## config.mk

```make
export PLATFORM = ihp-sg13g2
export DESIGN_NAME = gpio_serial_cfg_tx
export DESIGN_NICKNAME = d
export VERILOG_FILES = /design/src/rtl/gpio_cfg_pkg.sv /design/src/rtl/gpio_serial_tick.sv /design/src/rtl/gpio_serial_cfg_tx.sv
export SDC_FILE = /design/constraint.sdc
export NUM_CORES = 1
export LEC_CHECK = 0
export ABC_CLOCK_PERIOD_IN_PS = 1300
export BUFFER_PORTS_ARGS = -buffer_cell sg13g2_buf_2
export CORE_ASPECT_RATIO = 2
export CORE_MARGIN = 18
export CORE_UTILIZATION = 40
export CTS_BUF_LIST = sg13g2_buf_4 sg13g2_buf_8 sg13g2_buf_16
export DETAILED_ROUTE_END_ITERATION = 10
export MAX_ROUTING_LAYER = Metal4
export PLACE_DENSITY_LB_ADDON = 0.08
export SYNTH_ARGS = -nofsm -noshare
export SYNTH_HDL_FRONTEND = slang
export SYNTH_SLANG_ARGS = --single-unit
```

## constraint.sdc

```tcl
create_clock -name wb_clk_i -period 1.3 [get_ports wb_clk_i]
set_clock_uncertainty 0.05 [all_clocks]
set_input_delay 0.26 -clock wb_clk_i [delete_from_list [all_inputs] [get_ports wb_clk_i]]
set_output_delay 0.26 -clock wb_clk_i [all_outputs]
set_load 0.01 [all_outputs]
```

## src/rtl/gpio_cfg_pkg.sv

```systemverilog
// Shared definitions for the GPIO serial configuration chain.
//   GPIO_BITS : width of one pad configuration word
//   state_t   : transmitter sequencing states
//   PAD_MODE_*: named pad-mode words used for pad defaults and the config store
package gpio_cfg_pkg;

    localparam int unsigned GPIO_BITS = 13;

    typedef logic [GPIO_BITS-1:0] pad_cfg_t;

    typedef enum logic [2:0] {
        IDLE,
        LOAD_A,
        LOAD_B,
        SHIFT_LO,
        SHIFT_HI,
        LATCH,
        SETTLE
    } state_t;

    localparam pad_cfg_t PAD_MODE_MGMT_STD_INPUT_NOPULL  = 13'h0403;
    localparam pad_cfg_t PAD_MODE_MGMT_STD_OUTPUT        = 13'h1809;
    localparam pad_cfg_t PAD_MODE_MGMT_STD_BIDIRECTIONAL = 13'h1801;
    localparam pad_cfg_t PAD_MODE_MGMT_STD_ANALOG        = 13'h1803;
    localparam pad_cfg_t PAD_MODE_USER_STD_INPUT_NOPULL  = 13'h0402;
    localparam pad_cfg_t PAD_MODE_USER_STD_OUTPUT        = 13'h1808;
    localparam pad_cfg_t PAD_MODE_USER_STD_BIDIRECTIONAL = 13'h1800;

endpackage

```

## src/rtl/gpio_serial_tick.sv

```systemverilog
// Phase timer for the serial chain: pulses phase_end on the last cycle of
// every CLK_DIV-cycle phase.
//   clk, rst  : clock, asynchronous active-high reset
//   clear     : hold the count at zero (untimed states)
//   phase_end : high during the final cycle of a phase
module gpio_serial_tick
    import gpio_cfg_pkg::*;
#(
    parameter int unsigned CLK_DIV = 4
) (
    input  logic clk,
    input  logic rst,
    input  logic clear,
    output logic phase_end
);

    localparam int unsigned CNT_W = $clog2(CLK_DIV + 1);

    logic [CNT_W-1:0] cnt;

    assign phase_end = (cnt == CNT_W'(CLK_DIV - 1));

    // Wrapping on phase_end means every timed state starts from zero, since
    // timed states only change on phase_end.
    always_ff @(posedge clk or posedge rst) begin
        if (rst) begin
            cnt <= '0;
        end else if (clear || phase_end) begin
            cnt <= '0;
        end else begin
            cnt <= cnt + 1'b1;
        end
    end

endmodule

```

## src/rtl/gpio_serial_cfg_tx.sv

```systemverilog
// Transmitter end of the GPIO serial configuration chain. Reads one word per
// pad from a synchronous config store (pad NUM_GPIO-1 first), shifts the chain
// out MSB first on serial_clock/serial_data, then strobes serial_load.
//   wb_clk_i, wb_rst_i : clock, asynchronous active-high reset
//   start              : single-cycle transfer request (ignored while busy)
//   cfg_addr, cfg_data : config store address / read data (1-cycle latency)
//   busy, done         : transfer in progress / one-cycle completion pulse
//   serial_clock/data/load : chain shift clock, data, latch strobe
module gpio_serial_cfg_tx #(
    parameter int unsigned GPIO_BITS = gpio_cfg_pkg::GPIO_BITS,
    parameter int unsigned NUM_GPIO  = 19,
    parameter int unsigned CLK_DIV   = 4,
    parameter int unsigned ADDR_W    = (NUM_GPIO > 1) ? $clog2(NUM_GPIO) : 1
) (
    input  logic                 wb_clk_i,
    input  logic                 wb_rst_i,
    input  logic                 start,
    output logic [ADDR_W-1:0]    cfg_addr,
    input  logic [GPIO_BITS-1:0] cfg_data,
    output logic                 busy,
    output logic                 done,
    output logic                 serial_clock,
    output logic                 serial_data,
    output logic                 serial_load
);

    import gpio_cfg_pkg::*;

    localparam int unsigned BCNT_W = (GPIO_BITS > 2) ? $clog2(GPIO_BITS) : 1;

    state_t                state;
    logic [BCNT_W-1:0]     bit_cnt;
    // The MSB goes straight to serial_data at capture, so only the remaining
    // bits are held here.
    logic [GPIO_BITS-2:0]  shreg;
    logic                  tick_clear;
    logic                  phase_end;

    assign tick_clear = (state inside {IDLE, LOAD_A, LOAD_B});

    gpio_serial_tick #(
        .CLK_DIV(CLK_DIV)
    ) u_tick (
        .clk       (wb_clk_i),
        .rst       (wb_rst_i),
        .clear     (tick_clear),
        .phase_end (phase_end)
    );

    always_ff @(posedge wb_clk_i or posedge wb_rst_i) begin
        if (wb_rst_i) begin
            state        <= IDLE;
            busy         <= 1'b0;
            done         <= 1'b0;
            serial_clock <= 1'b0;
            serial_data  <= 1'b0;
            serial_load  <= 1'b0;
            cfg_addr     <= ADDR_W'(NUM_GPIO - 1);
            shreg        <= '0;
            bit_cnt      <= '0;
        end else begin
            done <= 1'b0;
            unique case (state)
                IDLE: begin
                    if (start) begin
                        busy  <= 1'b1;
                        state <= LOAD_A;
                    end
                end
                LOAD_A: begin
                    state <= LOAD_B;
                end
                LOAD_B: begin
                    shreg       <= cfg_data[GPIO_BITS-2:0];
                    serial_data <= cfg_data[GPIO_BITS-1];
                    bit_cnt     <= BCNT_W'(GPIO_BITS - 1);
                    state       <= SHIFT_LO;
                end
                SHIFT_LO: begin
                    if (phase_end) begin
                        serial_clock <= 1'b1;
                        state        <= SHIFT_HI;
                    end
                end
                SHIFT_HI: begin
                    if (phase_end) begin
                        serial_clock <= 1'b0;
                        if (bit_cnt != '0) begin
                            bit_cnt     <= bit_cnt - 1'b1;
                            serial_data <= shreg[GPIO_BITS-2];
                            shreg       <= shreg << 1;
                            state       <= SHIFT_LO;
                        end else if (cfg_addr != '0) begin
                            cfg_addr <= cfg_addr - 1'b1;
                            state    <= LOAD_A;
                        end else begin
                            serial_data <= 1'b0;
                            serial_load <= 1'b1;
                            state       <= LATCH;
                        end
                    end
                end
                LATCH: begin
                    if (phase_end) begin
                        serial_load <= 1'b0;
                        state       <= SETTLE;
                    end
                end
                SETTLE: begin
                    if (phase_end) begin
                        done     <= 1'b1;
                        busy     <= 1'b0;
                        cfg_addr <= ADDR_W'(NUM_GPIO - 1);
                        state    <= IDLE;
                    end
                end
                default: begin
                    state <= IDLE;
                end
            endcase
        end
    end

endmodule

```

==> results of run 1 <==
## worst paths after layout
path / to / start / slack [ps]
hold / removal: busy$_DFFE_PP0P_ / start / 190
hold reg to reg: u_tick.cnt[2]$_DFF_PP0_ / u_tick.cnt[2]$_DFF_PP0_ / 220
setup reg to reg: cfg_addr[1]$_DFFE_PP1P_ / bit_cnt[2]$_DFFE_PP0P_ / 90
min in group asynchronous: serial_load$_DFFE_PP0P_ / wb_rst_i / 380
setup / recovery: cfg_addr[1]$_DFFE_PP1P_ / bit_cnt[2]$_DFFE_PP0P_ / 90
max in group asynchronous: serial_clock$_DFFE_PP0P_ / wb_rst_i / 570
## power by group through the flow
stage,logic (mW),clock network (mW),registers [mW]
floorplan,0.669,0,1.85
detailed placement,0.870,0,1.91
global placement,0.859,0,1.90
CTS,0.876,0.497,1.89
global route,0.980,0.543,1.92
finish,0.881,0.475,1.89
## logic make-up (layout without fill, tap and decap cells)
| kind of cell | after synthesis | in the layout | synth area share |
|---|---|---|---|
| mux | 25 | 25 | 0.142 |
| flops | 32 | 32 | 0.490 |
| simple gates | 68 | 68 | 0.206 |
| compound gates | 36 | 36 | 0.112 |
| xor+xnor | 1 | 1 | 0.00454 |
| buf+inv | 21 | 76 | 0.0465 |
## area by class of cell
cell class / count / area, um^2 / area share
multi-input combinational: 130 / 1480 / 0.397
inverter: 11 / 59.9 / 0.0160
clock buffer: 9 / 131 / 0.0350
sequential: 32 / 1570 / 0.419
timing repair buffer: 56 / 495 / 0.133
## cell usage after synthesis, drive strengths merged
| cell | n |
|---|---|
| or3 | 3 |
| nand4 | 5 |
| a22oi | 3 |
| and3 | 1 |
| o21ai | 19 |
| buf | 10 |
| a21o | 4 |
| xnor2 | 1 |
| nor2b | 3 |
| nor2 | 15 |
| nand2b | 6 |
| nand3 | 1 |
| and2 | 7 |
| nand2 | 8 |
| mux2 | 25 |
| inv | 11 |
| a21oi | 8 |
| dfrbpq | 32 |
| nand3b | 3 |
| a221oi | 2 |
| or4 | 2 |
| nor3 | 8 |
| nor4 | 6 |
## metrics by stage
stage	hold slack (ps)	power, mW	area, um^2	std cells	utilization
2_1_floorplan	197	2.52	3200	183	-
3_3_place_gp	206	2.76	3600	228	0.459
3_5_place_dp	213	2.78	3600	228	0.459
4_1_cts	174	3.27	3730	237	0.475
5_1_grt	166	3.45	3740	238	0.477
6_report	187	3.25	3740	238	0.477
## what timing repair did
| action | 4_1_cts | 5_1_grt |
|---|---|---|
| gates resized for setup | 0 | 1 |
| setup endpoints to repair | 0 | 3 |
| setup buffers | 0 | 1 |
## worst max-delay path: cells and delay by family (launching register included)
kind | cells | cell delay, ps
AOI/OAI and AO/OA | 1 | 90
and+or+nand+nor | 3 | 420
DFF | 1 | 220
buffers and inverters | 2 | 300
## layer usage
layer | track usage | vias up | wire, um
Metal1 | - | 787 | -
Metal3 | 0.0759 | 60 | 2240
Metal4 | 0 | 0 | 218
Metal5 | - | - | 0
Metal2 | 0.183 | 700 | 3940
## state kept, by name, indices dropped and copies added (netlist names)
| signal | cells |
|---|---|
| serial_data | 1 |
| serial_clock | 1 |
| cfg_addr | 5 |
| done | 1 |
| bit_cnt | 4 |
| u_tick.cnt | 3 |
| busy | 1 |
| shreg | 12 |
| state | 3 |
| serial_load | 1 |
==> results.json, run 1 <==
{
  "io_pins": 26,
  "grt_pass1_wl_um": 10200,
  "path_class": "flop to flop",
  "grt.total_usage": 0.0856,
  "power_frac_comb": 0.271,
  "fmax_mhz": 828,
  "clkSlewWorstSetupHoldPaths_ps": 40,
  "h-tree-depth": 3,
  "num_rows": 33,
  "start_util": 0.408,
  "ant_nets": 0,
  "routed_wl_um": 6390,
  "clkPwrFrac": 0.146,
  "first_pass_iters": 4,
  "finalCriticalPeriod_ps": 1210,
  "p_int_mw": 2.43,
  "drv_slew": 0,
  "dpl.hpwl_um": 5110,
  "cts_tree": "done",
  "grt_max_degree": 9,
  "detailedPlace.worstSlack_ps": 57.3,
  "setup.worst_path.end_class": "flop",
  "gp_congestion": 0.581,
  "crit_chain": "nor4_2, buf_1, buf_2, nor2_1, nor4_1, o21ai_1",
  "area_growth_pct": 16.8,
  "post-route-period-util": 0.929,
  "mostFrequentLayoutCell": "dfrbpq_1",
  "syn_inst": 183,
  "vias": 1547,
  "synth_top_cell_area_share": 0.490,
  "ir_worst_vdd_uv": 4080,
  "worst_slack_ps": 92.6,
  "final_cell_mix": "32 x dfrbpq_1, 31 x buf_2, 25 x mux2_1",
  "synth-warning-count": 1,
  "tightestPinTransition_ps": 258,
  "clk_latency_ps": 230,
  "cap_violations": 0,
  "wl_per_cell_um": 26.9,
  "yosysSeqAreaShare": 0.490,
  "hold_viol": 0,
  "rr_worst_depth": 6,
  "antenna_found_initial": 0,
  "leakagePower_nw": 272,
  "syn-cell-area_mm2": 0.00320,
  "required_ps": 1350,
  "drv_fanout": 0,
  "cpMaxStageDelayCell": "dfrbpq_1",
  "synth.distinct_cells": 29,
  "io_buffers": 25,
  "max-slew-margin-rel": 0.897,
  "grt_pass1_vias": 1551,
  "die_area_mm2": 0.0161,
  "cts.sink_count": 32,
  "yosysTopAreaCell": "dfrbpq_1",
  "die_h_um": 163,
  "power.density_mw_per_mm2": 869,
  "pwr-share-seq": 0.583,
  "crit_arrival_ps": 1260,
  "sw_frac_of_total": 0.250,
  "rsz0062_at_grt": "false",
  "cts_made_buffers": 9,
  "fin_nets": 256,
  "worstPathMaxFanout": 7,
  "ys_ff_latch": 32,
  "nWellTaps": 0,
  "hold_path_class": "input port to flop",
  "startpoint_type": "flop",
  "yosys-top-cells-area": "dfrbpq_1 49%, mux2_1 14%, o21ai_1 5.4%",
  "switchingPower_uw": 814,
  "overflow": 0,
  "fp.coreArea_mm2": 0.00784,
  "root_buffer": "buf_4",
  "holdBufCountCts": 0,
  "die_w_um": 99.3,
  "viasPerCell": 6.50,
  "syn_nets": 199,
  "diodes": 0,
  "fin_tns_setup_ps": 0,
  "status": "finished, final reports clean",
  "drtIter0Drc": 91,
  "drcViolationCount": 0,
  "syn_area_per_cell_um2": 17.5,
  "nFillCells": 475,
  "hold_depth": 3,
  "cts_buffer_depth": 2,
  "drive_gt1_frac": 0.193,
  "setup_violations": 0,
  "slowest_delay_ps": 220
}
Note: power is estimated with default switching activity, not from simulation.
==> run 2: changes to the inputs <==
Settings changed: MAX_ROUTING_LAYER Metal4 to default.
==> results.json, run 2 (synthesized netlist as in run 1, its figures left out) <==
{
  "hold_viol": 0,
  "overflow": 0,
  "cpMaxStageDelayCell": "dfrbpq_1",
  "worst_slack_ps": 88.5,
  "top_register": "shreg",
  "drtIter0Drc": 91,
  "dpl.hpwl_um": 5110,
  "first_pass_iters": 4,
  "fp.coreArea_mm2": 0.00784,
  "die_area_mm2": 0.0161,
  "clkSlewWorstSetupHoldPaths_ps": 40,
  "worstPathMaxFanout": 7,
  "nWellTaps": 0,
  "routed_wl_um": 6420,
  "detailedPlace.worstSlack_ps": 57.3,
  "fmax_mhz": 825,
  "slowest_delay_ps": 210,
  "io_pins": 26,
  "h-tree-depth": 3,
  "hold_path_class": "input port to flop",
  "drive_gt1_frac": 0.193,
  "power.density_mw_per_mm2": 870,
  "io_buffers": 25,
  "ir_worst_vdd_uv": 4100,
  "crit_top_cell": "buf_1",
  "post-route-period-util": 0.932,
  "fin_util": 0.477,
  "cap_violations": 0,
  "fin_tns_setup_ps": 0,
  "rsz0062_at_grt": "false",
  "holdBufCountCts": 0,
  "viasPerCell": 6.47,
  "mostFrequentLayoutCell": "dfrbpq_1",
  "grt_pass1_vias": 1537,
  "vias": 1539,
  "fin_nets": 256,
  "grt.total_usage": 0.0622,
  "crit_chain": "nand3b_1, buf_1, buf_1, nor4_1, mux2_1, a21o_1",
  "wl_metal3_um": 2240,
  "crit_arrival_ps": 1270,
  "die_h_um": 163,
  "root_buffer": "buf_4",
  "drcViolationCount": 0,
  "cts_buffer_depth": 2,
  "cts.sink_count": 32,
  "grt_pass1_wl_um": 10200,
  "dpl.cell_count": 228,
  "die_w_um": 99.3,
  "clk_latency_ps": 230,
  "route.metal4.wl_um": 160,
  "drv_slew": 0,
  "drt-metal2-wl_um": 4020,
  "area_growth_pct": 16.8,
  "startpoint_type": "flop",
  "cts_tree": "done",
  "ant_nets": 0,
  "reg.largest.list": "shreg: 12 flops, cfg_addr: 5 flops, bit_cnt: 4 flops",
  "required_ps": 1360,
  "diodes": 0,
  "max-slew-margin-rel": 0.897,
  "status": "finished, final reports clean",
  "gp_congestion": 0.471,
  "final_cell_mix": "32 x dfrbpq_1, 31 x buf_2, 25 x mux2_1",
  "largest_reg_flops": 12,
  "wl_per_cell_um": 27.0,
  "finalCriticalPeriod_ps": 1210,
  "num_rows": 33,
  "setup_violations": 0,
  "leakagePower_nw": 272,
  "drv_fanout": 0,
  "path_class": "flop to flop",
  "timing.hold.ws_ps": 186,
  "cts_made_buffers": 9,
  "tightestPinTransition_ps": 258,
  "grt_max_degree": 9,
  "fin_cells": 238,
  "setup.worst_path.end_class": "flop",
  "antenna_found_initial": 0,
  "start_util": 0.408
}
-- run 2: cell counts in the layout (fill, tap and decap cells not counted) --
Identical to the previous run, type by type.
-- run 2: per-stage QoR --
step | cell area, um^2 | total power [mW]
CTS | 3730 | 3.27
finish | 3740 | 3.25
floorplan | 3200 | 2.52
global route | 3740 | 3.45
global placement | 3600 | 2.76
detailed placement | 3600 | 2.78
-- run 2: power by group --
part / switching [mW] / total, mW / internal (mW)
logic: 0.448 / 0.884 / 0.436
registers: 0.146 / 1.89 / 1.75
clock network: 0.223 / 0.476 / 0.252
-- run 2: layout make-up --
cell class / instances / area (um^2)
Clock buffer: 9 / 131
Inverter: 11 / 59.9
Sequential cell: 32 / 1570
Multi-Input combinational cell: 130 / 1480
Timing Repair Buffer: 56 / 495
Fill cell: 475 / 4110
-- run 2: worst paths after layout --
| path | startpoint | end | slack, ps | cells after the start |
|---|---|---|---|---|
| worst max-delay path | u_tick.cnt[0]$_DFF_PP0_ | bit_cnt[1]$_DFFE_PP0P_ | 90 | 6 |
| worst min-delay path | start | busy$_DFFE_PP0P_ | 190 | 3 |
| worst max register to register | u_tick.cnt[0]$_DFF_PP0_ | bit_cnt[1]$_DFFE_PP0P_ | 90 | 6 |
| worst min register to register | u_tick.cnt[2]$_DFF_PP0_ | u_tick.cnt[2]$_DFF_PP0_ | 220 | 2 |
| max in group asynchronous | wb_rst_i | serial_clock$_DFFE_PP0P_ | 570 | 4 |
| min in group asynchronous | wb_rst_i | serial_load$_DFFE_PP0P_ | 380 | 2 |
-- run 2: repair_timing --
item | 4_1_cts | 5_1_grt
setup endpoints to repair | 0 | 3
setup buffers | 0 | 1
resized for setup | 0 | 1
-- run 2: worst max-delay path: cells and delay by family, from the launching register on --
kind                   cells  cell delay [ps]
multiplexers               1              210
AND/OR/NAND/NOR            2              270
AO/OA/AOI/OAI              1              110
buffers and inverters      2              250
flip-flops                 1              210
-- run 2: metal layers --
metal / share of wire / global-route usage / vias up
Metal1: - / - / 788
Metal5: 0 / 0 / -
Metal4: 0.025 / 0 / 0
Metal3: 0.35 / 0.0752 / 39
Metal2: 0.63 / 0.186 / 712
